The PDK used here is IHP SG13G2 with a modified .lib file: the timing, capacitance and power values were changed, while the .lef, .gds and wire RC files are unchanged. All results below are for the modified .lib, and differ from what the original PDK gives.

$ cat src/rtl/fetch_sequencer.sv
// fetch_sequencer: instruction-fetch stage with Enable/MOC memory handshake and MIPS delay-slot redirects.
//   Clk, reset            : clock, synchronous active-high reset
//   mem_enable, mem_addr  : word read request to instruction memory (held during REQ)
//   mem_data, mem_moc     : returned big-endian word and its completion strobe
//   inst_valid, inst_ready: ir handshake towards the control unit
//   ir and fields         : instruction register and its decoded bit fields
//   inst_pc, pc_plus4     : fetch address of ir and that address plus 4
//   redirect_valid/_pc    : taken branch/jump for the instruction being consumed
//   in_delay_slot         : ir is the delay-slot instruction of a taken branch
//   fetch_error, err_cause: sticky error (01 MOC timeout, 10 misaligned redirect)
module fetch_sequencer #(
    parameter logic [31:0] RESET_PC    = 32'h00000000,
    parameter int          MOC_TIMEOUT = 16
) (
    input  logic        Clk,
    input  logic        reset,
    output logic        mem_enable,
    output logic [31:0] mem_addr,
    input  logic [31:0] mem_data,
    input  logic        mem_moc,
    output logic        inst_valid,
    input  logic        inst_ready,
    output logic [31:0] ir,
    output logic [5:0]  opcode,
    output logic [4:0]  rs,
    output logic [4:0]  rt,
    output logic [4:0]  rd,
    output logic [4:0]  shamt,
    output logic [5:0]  funct,
    output logic [15:0] imm16,
    output logic [31:0] inst_pc,
    output logic [31:0] pc_plus4,
    input  logic        redirect_valid,
    input  logic [31:0] redirect_pc,
    output logic        in_delay_slot,
    output logic        fetch_error,
    output logic [1:0]  err_cause
);
    typedef enum logic [1:0] {IDLE, REQ, VALID, ERROR} state_t;
    localparam int CW = $clog2(MOC_TIMEOUT + 1);

    state_t        state, state_next;
    logic [CW-1:0] cnt;
    logic [31:0]   pc, target;
    logic          pending;
    logic          consume, misaligned, take, resume, timeout;

    assign consume    = state == VALID && inst_ready;
    assign misaligned = redirect_valid && redirect_pc[1:0] != 2'b00;
    // A branch sitting in a delay slot is ignored; only a fresh branch arms a redirect.
    assign take       = redirect_valid && !in_delay_slot && !misaligned;
    // Consuming the delay slot of an armed branch sends fetch to the saved target.
    assign resume     = in_delay_slot && pending;
    // Fires on the MOC_TIMEOUT-th consecutive REQ cycle without completion.
    assign timeout    = !mem_moc && cnt == CW'(MOC_TIMEOUT - 1);

    assign mem_enable  = state == REQ;
    assign mem_addr    = pc;
    assign inst_valid  = state == VALID;
    assign fetch_error = state == ERROR;
    assign opcode      = ir[31:26];
    assign rs          = ir[25:21];
    assign rt          = ir[20:16];
    assign rd          = ir[15:11];
    assign shamt       = ir[10:6];
    assign funct       = ir[5:0];
    assign imm16       = ir[15:0];

    always_ff @(posedge Clk) begin
        if (reset)
            state <= IDLE;
        else
            state <= state_next;
    end

    always_comb begin
        state_next = state;
        case (state)
            IDLE:    state_next = REQ;
            REQ:     state_next = mem_moc ? VALID : (timeout ? ERROR : REQ);
            VALID:   state_next = inst_ready ? (misaligned ? ERROR : REQ) : VALID;
            default: state_next = ERROR;
        endcase
    end

    always_ff @(posedge Clk) begin
        if (reset) begin
            pc            <= RESET_PC;
            ir            <= '0;
            inst_pc       <= '0;
            pc_plus4      <= 32'd4;
            in_delay_slot <= 1'b0;
            pending       <= 1'b0;
            target        <= '0;
            err_cause     <= 2'b00;
            cnt           <= '0;
        end else begin
            if (state == REQ) begin
                if (mem_moc) begin
                    ir            <= mem_data;
                    inst_pc       <= pc;
                    pc_plus4      <= pc + 32'd4;
                    // pending is set exactly while the delay slot is being fetched.
                    in_delay_slot <= pending;
                    cnt           <= '0;
                end else begin
                    cnt <= cnt + CW'(1);
                    if (timeout)
                        err_cause <= 2'b01;
                end
            end
            if (consume) begin
                if (misaligned) begin
                    err_cause <= 2'b10;
                end else begin
                    pc <= resume ? target : pc_plus4;
                    if (take) begin
                        pending <= 1'b1;
                        target  <= redirect_pc;
                    end else if (resume) begin
                        pending <= 1'b0;
                    end
                end
            end
        end
    end
endmodule

$ cat config.mk
export PLATFORM = ihp-sg13g2
export DESIGN_NAME = fetch_sequencer
export DESIGN_NICKNAME = d
export VERILOG_FILES = /design/src/rtl/fetch_sequencer.sv
export SDC_FILE = /design/constraint.sdc
export NUM_CORES = 1
export LEC_CHECK = 0
export BUFFER_PORTS_ARGS = -buffer_cell sg13g2_buf_4
export CAP_MARGIN = 20
export CORE_UTILIZATION = 48
export DETAILED_ROUTE_END_ITERATION = 10
export LIB_FILES = /design/modified/sg13g2_stdcell_typ_1p20V_25C.lib
export PLACE_DENSITY_LB_ADDON = 0.15
export SYNTH_ARGS = -nofsm -noshare
export SYNTH_HDL_FRONTEND = slang
export SYNTH_SLANG_ARGS = --single-unit
$ cat constraint.sdc
create_clock -name Clk -period 0.85 [get_ports Clk]
set_input_delay 0.0425 -clock Clk [delete_from_list [all_inputs] [get_ports Clk]]
set_output_delay 0.0425 -clock Clk [all_outputs]
set_load 0.03 [all_outputs]
$ cat ihp-sg13g2_excerpts/config.mk
# Excerpt of ihp-sg13g2/config.mk
# The design's config.mk overrides what is set with ?=.
export DONT_USE_CELLS += \
sg13g2_lgcp_1 \
sg13g2_sighold \
sg13g2_slgcp_1 \
sg13g2_dfrbp_2
export MIN_ROUTING_LAYER    ?= Metal2
export MAX_ROUTING_LAYER    ?= Metal5
$ cat ihp-sg13g2_excerpts/tech.lef
# Excerpt of ihp-sg13g2/lef/sg13g2_tech.lef
LAYER Metal2
  TYPE ROUTING ;
  DIRECTION VERTICAL ;
  PITCH 0.48 ;
  WIDTH 0.20 ;
END Metal2
LAYER Metal3
  TYPE ROUTING ;
  DIRECTION HORIZONTAL ;
  PITCH 0.42 ;
  WIDTH 0.20 ;
END Metal3
LAYER Metal4
  TYPE ROUTING ;
  DIRECTION VERTICAL ;
  PITCH 0.48 ;
  WIDTH 0.20 ;
END Metal4
LAYER Metal5
  TYPE ROUTING ;
  DIRECTION HORIZONTAL ;
  PITCH 0.42 ;
  WIDTH 0.20 ;
END Metal5
# Excerpt of ihp-sg13g2/lef/sg13g2_stdcell.lef
SITE CoreSite
  CLASS CORE ;
  SIZE 0.48 BY 3.78 ;
END CoreSite
$ cat ihp-sg13g2_excerpts/setRC.tcl
# Excerpt of ihp-sg13g2/setRC.tcl
# kohm/um and pF/um, for estimates until the routed wires are extracted.
set_layer_rc -layer Metal2 -resistance 2.53519E-03 -capacitance 1.69121E-04
set_layer_rc -layer Metal3 -resistance 1.54329E-03 -capacitance 1.82832E-04
set_layer_rc -layer Metal4 -resistance 6.31424E-04 -capacitance 1.66454E-04
set_layer_rc -layer Metal5 -resistance 6.84051E-04 -capacitance 8.57431E-05
set_wire_rc -signal -resistance 2.07259E-03 -capacitance 1.73072E-04
set_wire_rc -clock -resistance 2.48603E-03 -capacitance 1.44812E-04
$ cat ihp-sg13g2_excerpts/modified/cells.lib
/* modified .lib: these are not the original PDK's values */
/* Excerpt of the modified library that the flow read. Cells: for some kinds of gate, the type with
   the most total area after synthesis of the first run. It also covers part of the worst setup path
   after synthesis of the first run. Delay tables are given for some arcs of that path, cut to the
   rows and columns near its slews and loads. Further tables are examples, with their first few
   index points only. Other cells, attributes and tables are omitted. */
/* /design/modified/sg13g2_stdcell_typ_1p20V_25C.lib (modified) */
library (sg13g2_stdcell_typ_1p20V_25C) {
  delay_model : table_lookup;
  capacitive_load_unit (1,pf);
  leakage_power_unit : "1pW";
  time_unit : "1ns";
  voltage_unit : "1V";
  nom_voltage : 1.2;
  power_lut_template (POWER_7x7ds1) {
    variable_1 : input_transition_time;
    variable_2 : total_output_net_capacitance;
  }
  lu_table_template (TIMING_DELAY_7x7ds1) {
    variable_1 : input_net_transition;
    variable_2 : total_output_net_capacitance;
  }
  power_lut_template (passive_POWER_7x1ds1) {
    variable_1 : input_transition_time;
  }
  cell (sg13g2_a21oi_1) {
    area : 9.072;
    cell_leakage_power : 45.7908;
    pin (Y) {
      direction : "output";
      function : "!((A1*A2)+B1)";
      internal_power () {
        related_pin : "B1";
        rise_power (POWER_7x7ds1) {
          index_1 ("0.0186, 0.0966");
          index_2 ("0.001, 0.0234");
          values ( \
            "0.00145515, 0.00174549", \
            "0.00141658, 0.00158401" \
          );
        }
      }
    }
    pin (A1) {
      direction : "input";
      capacitance : 0.00316462;
    }
    pin (A2) {
      direction : "input";
      capacitance : 0.00320196;
    }
    pin (B1) {
      direction : "input";
      capacitance : 0.0030222;
    }
  }
  cell (sg13g2_a21oi_2) {
    area : 14.5152;
    pin (Y) {
      direction : "output";
      function : "!((A1*A2)+B1)";
      timing () {
        related_pin : "A1";
        timing_sense : negative_unate;
        timing_type : combinational;
        cell_rise (TIMING_DELAY_7x7ds1) {
          index_1 ("0.0186, 0.0966, 0.174");
          index_2 ("0.001, 0.0468, 0.078");
          values ( \
            "0.0320169, 0.13389, 0.201752", \
            "0.0504734, 0.15817, 0.226376", \
            "0.0601797, 0.178516, 0.24758" \
          );
        }
      }
    }
    pin (A1) {
      direction : "input";
      capacitance : 0.00610369;
    }
    pin (A2) {
      direction : "input";
      capacitance : 0.00638429;
    }
    pin (B1) {
      direction : "input";
      capacitance : 0.00592212;
    }
  }
  cell (sg13g2_and2_1) {
    area : 9.072;
    cell_leakage_power : 50.9157;
    pin (X) {
      direction : "output";
      function : "(A*B)";
      timing () {
        related_pin : "A";
        timing_sense : positive_unate;
        timing_type : combinational;
        cell_rise (TIMING_DELAY_7x7ds1) {
          index_1 ("0.0186, 0.0966, 0.174");
          index_2 ("0.001, 0.0234, 0.039");
          values ( \
            "0.0477342, 0.097259, 0.128725", \
            "0.0709108, 0.121136, 0.152548", \
            "0.0861199, 0.13694, 0.168515" \
          );
        }
      }
    }
    pin (A) {
      direction : "input";
      capacitance : 0.00325448;
    }
    pin (B) {
      direction : "input";
      capacitance : 0.00324623;
    }
  }
  cell (sg13g2_buf_1) {
    area : 7.2576;
    cell_leakage_power : 40.8173;
    pin (X) {
      direction : "output";
      function : "A";
    }
    pin (A) {
      direction : "input";
      capacitance : 0.0028066;
    }
  }
  cell (sg13g2_buf_8) {
    area : 23.5872;
    pin (X) {
      direction : "output";
      function : "A";
      timing () {
        related_pin : "A";
        timing_sense : positive_unate;
        timing_type : combinational;
        cell_rise (TIMING_DELAY_7x7ds1) {
          index_1 ("0.3294, 0.6408");
          index_2 ("0.001, 0.1872, 0.312");
          values ( \
            "0.166152, 0.25303, 0.299763", \
            "0.219115, 0.316314, 0.362287" \
          );
        }
      }
    }
    pin (A) {
      direction : "input";
      capacitance : 0.0106216;
    }
  }
  cell (sg13g2_dfrbpq_1) {
    area : 48.9888;
    cell_leakage_power : 178.681;
    pin (Q) {
      direction : "output";
      function : "IQ";
      timing () {
        related_pin : "CLK";
        timing_sense : non_unate;
        timing_type : rising_edge;
        cell_rise (TIMING_DELAY_7x7ds1) {
          index_1 ("0.0186, 0.0966, 0.174");
          index_2 ("0.001, 0.0234, 0.039");
          values ( \
            "0.103166, 0.146227, 0.174816", \
            "0.127963, 0.171403, 0.200068", \
            "0.144904, 0.188265, 0.216923" \
          );
        }
      }
    }
    pin (CLK) {
      direction : "input";
      capacitance : 0.00288047;
      internal_power () {
        rise_power (passive_POWER_7x1ds1) {
          index_1 ("0.0186, 0.0966, 0.174");
          values ( \
            "0.00961072, 0.00927463, 0.0092976" \
          );
        }
      }
    }
    pin (D) {
      direction : "input";
      capacitance : 0.0014764;
    }
    pin (RESET_B) {
      direction : "input";
      capacitance : 0.00529013;
    }
    ff (IQ,IQN) {
      clear : "RESET_B'";
      clocked_on : "CLK";
      next_state : "D";
    }
  }
  cell (sg13g2_inv_1) {
    area : 5.4432;
    cell_leakage_power : 23.9412;
    pin (Y) {
      direction : "output";
      function : "!(A)";
      timing () {
        related_pin : "A";
        timing_sense : negative_unate;
        timing_type : combinational;
        cell_rise (TIMING_DELAY_7x7ds1) {
          index_1 ("0.0186, 0.0966");
          index_2 ("0.001, 0.0234, 0.039");
          values ( \
            "0.0154235, 0.0636727, 0.0961028", \
            "0.0298751, 0.0955342, 0.129256" \
          );
        }
      }
    }
    pin (A) {
      direction : "input";
      capacitance : 0.00364166;
    }
  }
  cell (sg13g2_nand2_1) {
    area : 7.2576;
    cell_leakage_power : 42.2477;
    pin (Y) {
      direction : "output";
      function : "!(A*B)";
      timing () {
        related_pin : "B";
        timing_sense : negative_unate;
        timing_type : combinational;
        cell_fall (TIMING_DELAY_7x7ds1) {
          index_1 ("0.0186, 0.0966, 0.174");
          index_2 ("0.001, 0.0234, 0.039");
          values ( \
            "0.0220884, 0.0807503, 0.120871", \
            "0.0376075, 0.103988, 0.144603", \
            "0.0466019, 0.123706, 0.166321" \
          );
        }
      }
      internal_power () {
        related_pin : "B";
        rise_power (POWER_7x7ds1) {
          index_1 ("0.0186, 0.0966");
          index_2 ("0.001, 0.0234");
          values ( \
            "0.0013427, 0.00144426", \
            "0.0012377, 0.00135056" \
          );
        }
      }
    }
    pin (A) {
      direction : "input";
      capacitance : 0.00274163;
    }
    pin (B) {
      direction : "input";
      capacitance : 0.00282921;
    }
  }
  cell (sg13g2_nor2_1) {
    area : 7.2576;
    cell_leakage_power : 43.9495;
    pin (Y) {
      direction : "output";
      function : "!(A+B)";
    }
    pin (A) {
      direction : "input";
      capacitance : 0.00285824;
    }
    pin (B) {
      direction : "input";
      capacitance : 0.00274392;
    }
  }
  cell (sg13g2_nor2b_2) {
    area : 12.7008;
    pin (Y) {
      direction : "output";
      function : "!(A+!B_N)";
      timing () {
        related_pin : "B_N";
        timing_sense : positive_unate;
        timing_type : combinational;
        cell_rise (TIMING_DELAY_7x7ds1) {
          index_1 ("0.0186, 0.0966, 0.174");
          index_2 ("0.001, 0.0468");
          values ( \
            "0.0746294, 0.203283", \
            "0.110755, 0.239521", \
            "0.134739, 0.264258" \
          );
        }
      }
    }
    pin (A) {
      direction : "input";
      capacitance : 0.00533135;
    }
    pin (B_N) {
      direction : "input";
      capacitance : 0.00251964;
    }
  }
  cell (sg13g2_nor4_2) {
    area : 21.7728;
    pin (Y) {
      direction : "output";
      function : "!(A+B+C+D)";
      timing () {
        related_pin : "D";
        timing_sense : negative_unate;
        timing_type : combinational;
        cell_rise (TIMING_DELAY_7x7ds1) {
          index_1 ("0.0186, 0.0966, 0.174");
          index_2 ("0.001, 0.0468, 0.078");
          values ( \
            "0.0591526, 0.322918, 0.498394", \
            "0.0822103, 0.347254, 0.523408", \
            "0.0991895, 0.373194, 0.549177" \
          );
        }
      }
    }
    pin (A) {
      direction : "input";
      capacitance : 0.00541335;
    }
    pin (B) {
      direction : "input";
      capacitance : 0.00537413;
    }
    pin (C) {
      direction : "input";
      capacitance : 0.00533174;
    }
    pin (D) {
      direction : "input";
      capacitance : 0.00520193;
    }
  }
  cell (sg13g2_o21ai_1) {
    area : 9.072;
    cell_leakage_power : 63.32;
    pin (Y) {
      direction : "output";
      function : "!((A1+A2)*B1)";
      timing () {
        related_pin : "A1";
        timing_sense : negative_unate;
        timing_type : combinational;
        cell_rise (TIMING_DELAY_7x7ds1) {
          index_1 ("0.0186, 0.0966, 0.174");
          index_2 ("0.001, 0.0234");
          values ( \
            "0.0421101, 0.140885", \
            "0.0600694, 0.1613", \
            "0.0717469, 0.178772" \
          );
        }
      }
    }
    pin (A1) {
      direction : "input";
      capacitance : 0.00316926;
    }
    pin (A2) {
      direction : "input";
      capacitance : 0.00314016;
    }
    pin (B1) {
      direction : "input";
      capacitance : 0.00301705;
    }
  }
  cell (sg13g2_or4_2) {
    area : 16.3296;
    cell_leakage_power : 66.3332;
    pin (X) {
      direction : "output";
      function : "(A+B+C+D)";
      timing () {
        related_pin : "A";
        timing_sense : positive_unate;
        timing_type : combinational;
        cell_rise (TIMING_DELAY_7x7ds1) {
          index_1 ("0.0186, 0.0966");
          index_2 ("0.001, 0.0468");
          values ( \
            "0.0528461, 0.104269", \
            "0.0837073, 0.1353" \
          );
        }
      }
    }
    pin (A) {
      direction : "input";
      capacitance : 0.00297879;
    }
    pin (B) {
      direction : "input";
      capacitance : 0.00289435;
    }
    pin (C) {
      direction : "input";
      capacitance : 0.00285766;
    }
    pin (D) {
      direction : "input";
      capacitance : 0.00275855;
    }
  }
  cell (sg13g2_tiehi) {
    area : 7.2576;
    cell_leakage_power : 34.8397;
    pin (L_HI) {
      direction : "output";
      function : "1";
    }
  }
  cell (sg13g2_xor2_1) {
    area : 14.5152;
    cell_leakage_power : 114.587;
    pin (X) {
      direction : "output";
      function : "(A^B)";
      timing () {
        related_pin : "A";
        timing_sense : non_unate;
        timing_type : combinational;
        cell_rise (TIMING_DELAY_7x7ds1) {
          index_1 ("0.0186, 0.0966");
          index_2 ("0.001, 0.0234, 0.039");
          values ( \
            "0.0375848, 0.122027, 0.179861", \
            "0.0558973, 0.143211, 0.201233" \
          );
        }
      }
    }
    pin (A) {
      direction : "input";
      capacitance : 0.00505584;
    }
    pin (B) {
      direction : "input";
      capacitance : 0.00451934;
    }
  }
}
(results with the modified .lib)
Word-level counts from Yosys, hierarchy flattened. Cells that the tools add are included. W data, S select, Z words.

Reduce and logical (&&, ||, !) cells: 16. Equality and inequality tests: 4. Bitwise operators: 1. $add $sub $neg: 2. Muxes and demuxes: 14.

Operator list (number): $add A32 B3 Y32 const B (1); $mux W32 (1); $mux W2 (9); $logic_and A1 B1 Y1 (6); $pmux W2 S3 (1); $reduce_and A3 Y1 (2); $add A5 B1 Y5 const B (1); $eq A5 B4 Y1 const B (1); $mux W5 (1); $eq A2 B2 Y1 const B (2); $reduce_and A2 Y1 (2); $reduce_bool A2 Y1 (2); $logic_not A1 Y1 (3); $eq A2 B1 Y1 const B (1); $logic_not A2 Y1 (1); $mux W1 (2); $not A1 Y1 (1).

Flip-flop bits (word level): 171. Bits of input ports: 69. Output and inout port bits: 182.

Logic depth before layout (Yosys ltp). Gate-level depths: netlist of the first run.

Depth after elaboration: 7. Mapped depth: 8.

Least setup slack after synthesis of the first run. Ideal clock, no wire load.

Kind: register -> register. Start point: register state[1]. End point: register target[10]. Setup slack: -170 ps. Cell stages (with the launch flop): 7. Period minus slack after synthesis: 1020 ps. Data required time: 768 ps. Path buffers: 1. Library setup time: 82 ps. Arrival time: 938 ps. Cells stage by stage: dfrbpq_1 -> nor2b_2 -> nand3_1 -> nor4_2 -> buf_8 -> nand2_1 -> a21oi_2.

Word-level cells in the longest chain between the ends: 3.

RTL lines: start, declared (line 42) `state_t state, state_next;`; start signal, assigned (line 73) `state <= state_next;`; $eq A2 B2 Y1; via inst_valid (line 21) `output logic inst_valid,`; $logic_and A1 B1 Y1 (line 48) `assign consume = state == VALID && inst_ready;`; $reduce_and A3 Y1 (no source line); end signal, assigned (line 119) `target <= redirect_pc;`; end, declared (line 44) `logic [31:0] pc, target;`.

The timed path passes the listed nets, and every way through them passes these cells. A chain may end at the register's enable or synchronous reset.

Worst setup path after layout of the first run.
Start point: register state[1]. End point: register pc[15], in the netlist mem_addr[15].

Word-level cells in the longest chain between the ends: 3.

RTL lines: $eq A2 B2 Y1 (line 48); $logic_and A1 B1 Y1 (line 48); $reduce_and A2 Y1 (no source line); end signal, assigned (line 116) `pc <= resume ? target : pc_plus4;`; end, declared (line 44).

No other way between the ends.

The excerpt's cells in the synthesized netlist of the first run.
Cells by type: dfrbpq_1 (number 169, total area 8279.1 sq um); nand2_1 (number 235, total area 1705.5 sq um); a21oi_1 (number 156, total area 1415.2 sq um); buf_1 (number 91, total area 660.4 sq um); a21oi_2 (number 30, total area 435.5 sq um); nor2_1 (number 52, total area 377.4 sq um); xor2_1 (number 21, total area 304.8 sq um); o21ai_1 (number 25, total area 226.8 sq um); buf_8 (number 4, total area 94.3 sq um); and2_1 (number 8, total area 72.6 sq um); nor4_2 (number 3, total area 65.3 sq um); inv_1 (number 8, total area 43.5 sq um); or4_2 (number 1, total area 16.3 sq um); nor2b_2 (number 1, total area 12.7 sq um); tiehi (number 1, total area 7.3 sq um); types not in the excerpt (11) (number 123, total area 1213.8 sq um); all cells (number 928, total area 14930.7 sq um).

Worst setup path after synthesis of the first run, arc by arc. Ideal clock, no wire load.

Kind: register -> register. Clock arrival at the launching flip-flop: 0.0000 ns.

Arc by arc: dfrbpq_1 (pins CLK to Q, edges rise to rise, slew at the input 0.0000 ns, fanout 4, output load 0.0118 pF, arc delay 0.1180 ns, output arrival 0.1180 ns); nor2b_2 (pins B_N to Y, edges rise to rise, slew at the input 0.0388 ns, fanout 4, output load 0.0381 pF, arc delay 0.1881 ns, output arrival 0.3061 ns); nand3_1 (pins C to Y, edges rise to fall, slew at the input 0.1635 ns, fanout 3, output load 0.0103 pF, arc delay 0.1006 ns, output arrival 0.4067 ns); nor4_2 (pins D to Y, edges fall to rise, slew at the input 0.0738 ns, fanout 4, output load 0.0352 pF, arc delay 0.2732 ns, output arrival 0.6799 ns); buf_8 (pins A to X, edges rise to rise, slew at the input 0.3329 ns, fanout 10, output load 0.0294 pF, arc delay 0.1800 ns, output arrival 0.8599 ns); nand2_1 (pins B to Y, edges rise to fall, slew at the input 0.0456 ns, fanout 1, output load 0.0062 pF, arc delay 0.0416 ns, output arrival 0.9015 ns); a21oi_2 (pins A1 to Y, edges fall to rise, slew at the input 0.0310 ns, fanout 1, output load 0.0015 pF, arc delay 0.0360 ns, output arrival 0.9375 ns).

Arrival time: 0.9375 ns. Data required time: 0.7680 ns. Setup slack: -0.1695 ns.

(results with the modified .lib)
==> results.md, run 1 <==
- Post-synthesis register bit count: ~170
- DP Area: a little over 20000 um2
- Avg WL per Cell: 32.1 um
- Share of cells above drive strength 1: around half
- WHS Path Cells: 4
- Clock Path Buffers: 3
- Minimum clock period: around 1000 ps
- Post-Syn Area: between 10000 and 15000 um2
- Drt drc: 0
- CP Buf/Inv Count: 3
- Core Region: a little over 30000 um2
- Skew final: ~7.5 ps
- Num rows: 46
- VDD IR max: approximately 0.013 V
- Worst Setup Start Kind: flip-flop
- FMAX: between 900 and 1000 MHz
- Status: finished with violations
- PortBufs: between 200 and 300
- Leading cell types in the layout, fill and taps excluded: buf_4, tiehi, a21oi_2
- Worst Tran Pin Value: a little under 300 ps
- Final Slew Violations: 0
- Max_cap viols: 0
- Max-fanout violation count: 1
- Overall routing resource usage: approximately an eighth
- R2R Path Start: state[1]$_SDFF_PP0_
- Mean Syn Cell Area: roughly 16 um2
- Synthesized instance count: around 930
- FF-to-FF path depth: 8
- Well-Tap Cells: 0
- Post-route setup slack: -182 ps
- Via count: 8981
- # IOs: roughly 250
- Gpl congestion: approximately 0.55
- CP endpoint kind: flip-flop
- CTS tree: done
- Slew headroom: roughly 90%
- Slowest stage cell, crit path: buf_8
- Clock Sink Count: approximately 170
- Setup violators final: approximately 170
- RSZ-0062 raised after global routing: true
- Root Driver: buf_8
- Die Width: approximately 210 um
- PD cells: slightly below 800 nW/um2
- Commonest non-fill, non-tap cell in the layout: buf_4
- # diodes: 0
- Top cell family by delay on the critical path: buffers and inverters
- Area Growth Syn to Fin: 83.8%
- Final nets: roughly 1.6k
- CP peak stage delay: between 150 and 200 ps
- Clk Latency, worst-skew pair: approximately 450 ps
- Reg-to-reg endpoint: mem_addr[15]$_SDFFE_PP0P_
- Die area: roughly 45000 um2
- Layout fillers: approximately 750
- Vias per Instance: 5.79
- Tcrit/Tclk final: 121%
- CTS buffer count: between 40 and 50
- WHS Endpoint: target[20]$_SDFFE_PP0P_
- LEAKAGE: around 240 nW
- Critical Path AT: roughly 1400 ps
- Seq/Total Area, Yosys: around 55%
- Pin count of the biggest net entering global routing: 17
- Post-DRT Antenna Nets: 0
- Final Instance Area: about 27000 um2
- Detailed router's first-iteration violation count: roughly 730
- Hold Fails Final Rpt: 0
- Critical path peak fanout: 8
- Critical Path RT: 1200 ps
- Drt pass-1 iters: 5
- Initial antenna violation count: 0
- Synth area leader: dfrbpq_1
- Height of the die: about 210 um
- Synth top area share: 55.5%
- Critical path class: flip-flop to flip-flop
- Grt ovf: 0
- Cell Chain, Critical Path: nor2b_2 > buf_2 > nand3_1 > buf_8 > buf_16 > a21oi_2 > a21oi_1 > nor2_1
- First-pass GRT wire length: 67500 um
- Synth warn: 1
- Hold Startpoint: redirect_pc[20]
- Synth cell types: 26
- CTS HTree Levels: 5
- Synth top area cells: dfrbpq_1, nand2_1, a21oi_1
- Detail Placement HPWL: 28900 um
- WL final: about 50000 um
- Reg2reg setup slack: -180 ps
- Final Util: about nine tenths
- Failing checks: fanout limit, setup timing
- Worst hold path type: input pin to flip-flop
- Initial Util: a little under 50%
- Clk pin slew, worst setup/hold paths: ~30 ps
- Number of global-route vias before repair: 8713
how the worst max path moves through the flow:
| stage | startpoint | slack, ps | cells past startpoint | end |
|---|---|---|---|---|
| floorplan | state[1]$_SDFF_PP0_ | -160 | 6 | target[10]$_SDFFE_PP0P_ |
| global placement | mem_addr[5]$_SDFFE_PP0P_ | -150 | 7 | pc_plus4[25]$_SDFFE_PP0P_ |
| detailed placement | state[0]$_SDFF_PP0_ | -450 | 7 | inst_pc[5]$_SDFFE_PP0P_ |
| CTS | state[0]$_SDFF_PP0_ | -160 | 4 | mem_enable |
| global route | state[1]$_SDFF_PP0_ | -240 | 8 | mem_addr[15]$_SDFFE_PP0P_ |
| finish | state[1]$_SDFF_PP0_ | -180 | 8 | mem_addr[15]$_SDFFE_PP0P_ |
flip-flops by register name, summed over array words and instances, names as in the netlist:
signal and cells:
ir 32, pc_plus4 30, cnt 5, err_cause 2
state 2, in_delay_slot 1, pending 1, inst_pc 32
target 32, mem_addr 32
cell type report:
cell class,instances,area (um2),share of cell area [%]
repair buffers,517,9320,34.0
inverters,8,43.5,0.159
flip-flops and latches,169,8320,30.3
clock buffers,59,1590,5.80
multi-input cells,629,6940,25.3
tie cells,169,1230,4.47
per-stage QoR:
step / TNS (ps) / power (W) / instances / setup slack [ps] / hold slack [ps]
floorplan: -5140 / 0.0105 / 1096 / -162 / 102
global placement: -4370 / 0.0113 / 1385 / -153 / 175
detailed placement: -18330 / 0.0113 / 1388 / -446 / 176
CTS: -11480 / 0.0210 / 1531 / -159 / 123
global route: -25600 / 0.0218 / 1551 / -241 / 122
finish: -15020 / 0.0213 / 1551 / -182 / 152
routing by layer:
layer   part of all wire (%)  wire (um)  global-route usage [%]  up-vias
Metal4                   5.2       2560                   0.416        2
Metal1                     -          -                       -     4271
Metal2                    56      27600                    35.6     4319
Metal5                 0.032         16                       0        -
Metal3                    39      19500                    18.8      389
repair_timing:
action                                 in CTS  in global routing
resized for setup                         415                148
setup buffers                              17                 21
endpoints found under the hold margin      84                  0
setup endpoints to repair                 183                215
hold buffers                               68                  0
cloned                                      0                  0
pin swaps                                 191                 52
cell families (layout without fill, tap and decap cells):
kind of cell,count (synthesis),after routing,synth area share [%]
buf+inv,129,584,6.93
simple gates,385,385,20.5
compound gates,213,213,14.1
flops,169,169,55.5
xor+xnor,31,31,3.01
other cells,1,169,0.0486
synth_stat cells (all sizes together):
library cell	instances
tiehi	1
nor2	52
inv	8
and3	2
o21ai	25
a221oi	1
xnor2	10
nand2	235
and4	1
or4	1
nand4	8
a21o	1
buf	121
xor2	21
dfrbpq	169
nor3	18
nor4	7
nor2b	4
and2	8
nand3	49
a21oi	186
power breakdown:
part           internal, W  switching [W]
Combinational      0.00133        0.00121
Clock              0.00605        0.00300
Sequential         0.00958       0.000164
worst register-to-register path: stages (launching register included):
cell	delay, ps
dfrbpq_2	130
nor2b_2	100
buf_2	110
nand3_1	120
buf_8	180
buf_16	120
a21oi_2	50
a21oi_1	40
nor2_1	90
Power figures use the tool's default switching activity.
==> run 2: changes to the inputs <==
BUFFER_PORTS_ARGS = not set   (was -buffer_cell sg13g2_buf_4)
CORE_UTILIZATION = 56   (was 48)
DONT_BUFFER_PORTS = 1   (was not set)
(results with the modified .lib)
==> run 2 against run 1 <==
- the run ends with hold timing, fanout limit, setup timing unresolved
- final cell count fell by 18%
- global-route usage fell by 1.8 points
- design area fell by 20%
- clock power fell by 0.8%
- utilization fell by 4.4 points
- non-clock buffer count fell by 284
- maximum frequency rose by 1.4%
- die area fell by 12%
==> results.md, run 2 (synthesis gave the netlist of run 1 again) <==
- Critical Path AT: 1380 ps
- PortBufs: 0
- Num rows: 42
- Share of cells above drive strength 1: between 30% and 40%
- CP Buf/Inv Count: 1
- Clk pin slew, worst setup/hold paths: 30 ps
- Reg2reg setup slack: -170 ps
- Via count: 7339
- Root Driver: buf_8
- First-pass GRT wire length: between 50000 and 60000 um
- Detailed router's first-iteration violation count: ~530
- Post-DRT Antenna Nets: 0
- Number of stages on the worst setup path: 6
- Worst Tran Pin Value: ~270 ps
- Worst hold-check slack: -346 ps
- Max_cap viols: 0
- Well-Tap Cells: 0
- Core Region: 25800 um2
- Layout fillers: just over 800
- Cell Chain, Critical Path: nand4_1 > buf_2 > nor4_2 > a21oi_1 > nor3_2 > nor3_2
- Critical Path RT: 1210 ps
- Critical path peak fanout: 5
- Skew final: 7.73 ps
- TNS Setup: -10000 ps
- Metal2 Use GR: 29.1%
- WL final: 37800 um
- CP peak stage delay: between 200 and 300 ps
- Final nets: between 1k and 1.5k
- Worst hold path type: input pin to flip-flop
- Post-route setup slack: -168 ps
- Detail Placement HPWL: between 20000 and 25000 um
- Slew headroom: ~89%
- Minimum clock period: ~1000 ps
- Overall routing resource usage: between 10 and 15%
- CP endpoint kind: flip-flop
- Setup violators final: 149
- Final Slew Violations: 0
- Worst Setup Start Kind: flip-flop
- # diodes: 0
- Tot Pwr: 0.0203 W
- RSZ-0062 raised after global routing: true
- Grt Metal3 use: 17.8%
- Failing checks: hold timing, fanout limit, setup timing
- LEAKAGE: ~210 nW
- VDD IR max: approximately 0.036 V
- Critical path endpoint: pc_plus4[28]$_SDFFE_PP0P_
- CTS HTree Levels: 5
- Commonest non-fill, non-tap cell in the layout: tiehi
- R2R Path Start: mem_addr[12]$_SDFFE_PP0P_
- Critical path class: flip-flop to flip-flop
- Gpl congestion: around 0.52
- Vias per Instance: 5.79
- Initial antenna violation count: 0
- Leading cell types in the layout, fill and taps excluded: tiehi, nand2_1, dfrbpq_1
- Die area: slightly below 40000 um2
- FF/Latch Area: around 8300 um2
- Max-fanout violation count: 1
- Metal4 GRT Util: 0.0902%
- Status: finished with violations
- CTS buffer count: 49
- # IOs: 251
- Hold Fails Final Rpt: around 150
- FMAX: 983 MHz
- Top cell family by delay on the critical path: simple AND/OR/NAND/NOR gates
- GRT busiest layer: Metal2
- Height of the die: 198 um
- Drt pass-1 iters: 4
- Clk Latency, worst-skew pair: ~450 ps
- Initial Util: 57.8%
- Die Width: around 200 um
- Drt drc: 0
- Number of global-route vias before repair: 7086
- Most used cell, CP: nor3_2
- PD cells: slightly above 900 nW/um2
- Clock Path Buffers: 3
- FF-to-FF path depth: 6
- CTS tree: done
- Crit. Startpoint: mem_addr[12]$_SDFFE_PP0P_
- Area of the multi-input gates: between 6000 and 7000 um2
- Tcrit/Tclk final: 120%
- Clock Sink Count: roughly 170
- Pin count of the biggest net entering global routing: 147
- Grt ovf: 0
- Slowest stage cell, crit path: nor4_2
- Avg WL per Cell: roughly 30 um
- Reg-to-reg endpoint: pc_plus4[28]$_SDFFE_PP0P_
- Area Growth Syn to Fin: 47.9%
==> run 2: changes by cell type in the layout (fill, tap and decap cells not counted), sizes merged <==
cell / change
buf: -284
==> run 2: final cells by class <==
class | instances | share of cell area [%]
clock buffers | 59 | 7.21
inverters | 8 | 0.197
multi-input cells | 629 | 30.1
flip-flops and latches | 169 | 37.6
tie cells | 169 | 5.56
repair buffers | 233 | 19.3
==> run 2: worst register-to-register path, stage delays in order, from the launching register on <==
cell and delay (ps):
dfrbpq_2 120, nand4_1 140, buf_2 160, nor4_2 250, a21oi_1 110, nor3_2 110, nor3_2 50
==> run 2: report_power, final <==
| group | internal [W] | total (W) | switching (W) |
|---|---|---|---|
| sequential | 0.00958 | 0.00986 | 0.000281 |
| combinational | 0.000744 | 0.00147 | 0.000727 |
| clock | 0.00605 | 0.00898 | 0.00293 |
==> run 2: worst min-delay path by stage <==
stage / cells after the start / startpoint / slack, ps / end
4_1_cts: 2 / redirect_pc[2] / -350 / target[2]$_SDFFE_PP0P_
5_1_grt: 1 / reset / -350 / ir[7]$_SDFFE_PP0P_
2_1_floorplan: 1 / mem_moc / 100 / cnt[4]$_SDFFE_PP0P_
3_5_place_dp: 1 / mem_moc / 110 / cnt[4]$_SDFFE_PP0P_
6_report: 1 / reset / -350 / inst_pc[28]$_SDFFE_PP0P_
3_3_place_gp: 1 / mem_moc / 110 / cnt[4]$_SDFFE_PP0P_
==> run 2: what timing repair did <==
item                                   4_1_cts  5_1_grt
pin swaps                                   54       40
gates cloned                                 0        0
setup endpoints to repair                  167      179
setup buffers                                6       14
resized for setup                           93      287
endpoints found under the hold margin      152      146
hold buffers                                66        2
==> run 2: through the flow <==
stage | util, % | setup WS (ps) | instances | cell area [um2]
final | 85.5 | -168 | 1267 | 22100
after global routing | 85.5 | -211 | 1267 | 22100
after CTS | 77.0 | -132 | 1253 | 19900
after detailed placement | 64.8 | -149 | 1122 | 16700
after global placement | 64.8 | -99.7 | 1122 | 16700
after floorplan | - | -162 | 1096 | 16400
==> run 2: routing by layer <==
layer,vias up,routed length [um]
Metal1,3685,-
Metal3,179,15700
Metal2,3472,21100
Metal5,-,28
Metal4,3,995
==> run 3: changes to the inputs <==
MAX_ROUTING_LAYER = Metal4   (was not set)
SETUP_SLACK_MARGIN = 0.1   (was not set)
SKIP_LAST_GASP = 1   (was not set)
(results with the modified .lib)
==> run 3 against run 2 <==
- highest routed layer is now Metal4
- largest cell class unchanged
- critical path depth up 1
- design area up 3.9%
- the flow still finishes with violations (hold timing, fanout limit, setup timing)
- maximum frequency up 1.2%
- critical endpoint is now err_cause[0]$_SDFF_PP0_
==> results.md, run 3 (synthesis gave the netlist of run 1 again) <==
- # diodes: 0
- First-pass GRT wire length: around 57000 um
- Hold Fails Final Rpt: 148
- Height of the die: 198 um
- Via count: roughly 7.5k
- Die area: ~40000 um2
- Post-DRT Antenna Nets: 0
- Clk pin slew, worst setup/hold paths: approximately 30 ps
- CP endpoint kind: flip-flop
- Root Driver: buf_8
- Clock Sink Count: 169
- Max_cap viols: 0
- Critical Path RT: approximately 1200 ps
- Drt drc: 0
- Worst slack, placed: -91.3 ps
- Leading cell types in the layout, fill and taps excluded: nand2_1, tiehi, a21oi_2
- Worst hold-check slack: -355 ps
- Skew final: 7.05 ps
- CTS buffer count: 49
- Grt ovf: 0
- Share of cells above drive strength 1: a little over a third
- Critical path class: flip-flop to flip-flop
- Final nets: 1342
- Final Slew Violations: 0
- Die Width: slightly below 200 um
- Final Util: 88.8%
- Critical Path AT: 1360 ps
- Num rows: 42
- Hold Startpoint: reset
- Reg-to-reg endpoint: err_cause[0]$_SDFF_PP0_
- Gpl congestion: about 0.63
- WL final: ~41000 um
- RSZ-0062 raised after global routing: true
- Layout fillers: just over 700
- Max-fanout violation count: 1
- Vias per Instance: 5.89
- Core Region: roughly 26000 um2
- Well-Tap Cells: 0
- Detailed router's first-iteration violation count: around 570
- PortBufs: 0
- Area Growth Syn to Fin: 53.7%
- Non-Filler Instances: between 1k and 1.5k
- Minimum clock period: 1010 ps
- CTS HTree Levels: 5
- Worst Tran Pin Value: between 200 and 250 ps
- Drt pass-1 iters: 5
- Failing checks: hold timing, fanout limit, setup timing
- Detail Placement HPWL: about 24000 um
- Tot Pwr: roughly 0.02 W
- PD cells: ~900 nW/um2
- Clk Latency, worst-skew pair: roughly 450 ps
- WHS Endpoint: inst_pc[31]$_SDFFE_PP0P_
- FMAX: between 900 and 1000 MHz
- Avg WL per Cell: ~32 um
- Clock Path Buffers: 3
- Overall routing resource usage: between 10% and 20%
- Pin count of the biggest net entering global routing: 147
- Reg2reg setup slack: -160 ps
- FF-to-FF path depth: 7
- Setup violators final: between 150 and 200
- VDD IR max: 0.0238 V
- LEAKAGE: around 200 nW
- Number of global-route vias before repair: ~7.5k
- Slew headroom: 90.4%
- Tcrit/Tclk final: 118%
- # IOs: 251
- Worst Setup Start Kind: flip-flop
- Post-route setup slack: -155 ps
- Initial Util: a little under 60%
- Worst hold path type: input pin to flip-flop
- CTS tree: done
- WHS Path Cells: 1
- Status: finished with violations
- Cells after DPL: roughly 1.1k
- Initial antenna violation count: 0
- R2R Path Start: state[0]$_SDFF_PP0_
- Critical path peak fanout: 4
==> run 3: changes by cell type in the layout (fill, tap and decap cells not counted), moves of 11 or more <==
| cell | change |
|---|---|
| buf_16 | +15 |
| buf_8 | +29 |
| a21oi_1 | +15 |
| buf_1 | +11 |
| nor2_2 | -14 |
| buf_2 | -30 |
| dfrbpq_1 | -52 |
| dfrbpq_2 | +52 |
| nor2_1 | +14 |
| a21oi_2 | -15 |
| nand2_2 | -15 |
| nand2_1 | +15 |
==> run 3: area by class of cell <==
type	instances	area (um2)	area share (%)
clock buffers	60	1600	6.96
inverters	8	43.5	0.190
multi-input cells	629	6400	27.9
flip-flops and latches	169	8400	36.6
tie cells	169	1230	5.34
repair buffers	247	5280	23.0
==> run 3: how the worst max path moves through the flow <==
stage                              from                      end  slack (ps)  cells after the start
floorplan           state[1]$_SDFF_PP0_  target[10]$_SDFFE_PP0P_        -160                      6
finish              state[0]$_SDFF_PP0_  err_cause[0]$_SDFF_PP0_        -160                      7
CTS                 state[0]$_SDFF_PP0_               mem_enable        -160                      4
global placement    state[0]$_SDFF_PP0_   target[3]$_SDFFE_PP0P_         -80                      8
global route        state[0]$_SDFF_PP0_               inst_valid        -220                      4
detailed placement  state[0]$_SDFF_PP0_   target[3]$_SDFFE_PP0P_         -90                      8
==> run 3: what timing repair did <==
item,4_1_cts,5_1_grt
setup buffers,15,16
gates cloned,0,0
hold endpoints to repair,150,149
gates resized for setup,290,81
pin swaps,29,13
setup endpoints to repair,278,257
hold buffers,64,2
==> run 3: power by group <==
part / total [W] / switching, W / internal [W]
Clock: 0.00905 / 0.00300 / 0.00606
Sequential: 0.00991 / 0.000307 / 0.00961
Combinational: 0.00158 / 0.000756 / 0.000821
Total: 0.0205 / 0.00406 / 0.0165
==> run 3: per-layer routing <==
layer | GRT usage [%] | part of all wire [%] | vias up | routed length, um
Metal1 | - | - | 3718 | -
Metal3 | 18.7 | 41 | 258 | 16600
Metal2 | 33.0 | 55 | 3571 | 22200
Metal5 | - | 0 | - | 0
Metal4 | 0.327 | 4.4 | 0 | 1780
==> run 3: metrics by stage <==
stage	setup TNS, ps	area, um2
5_1_grt	-24410	22900
2_1_floorplan	-9660	17400
3_3_place_gp	-2140	17300
4_1_cts	-12100	22100
6_report	-13780	22900
3_5_place_dp	-3580	17300
==> run 3: worst max-delay path: stages (launching register included) <==
cell,delay [ps]
dfrbpq_2,130
nor2b_2,100
buf_2,110
buf_1,120
and4_1,150
nand4_1,90
nor2b_1,100
nor3_1,110
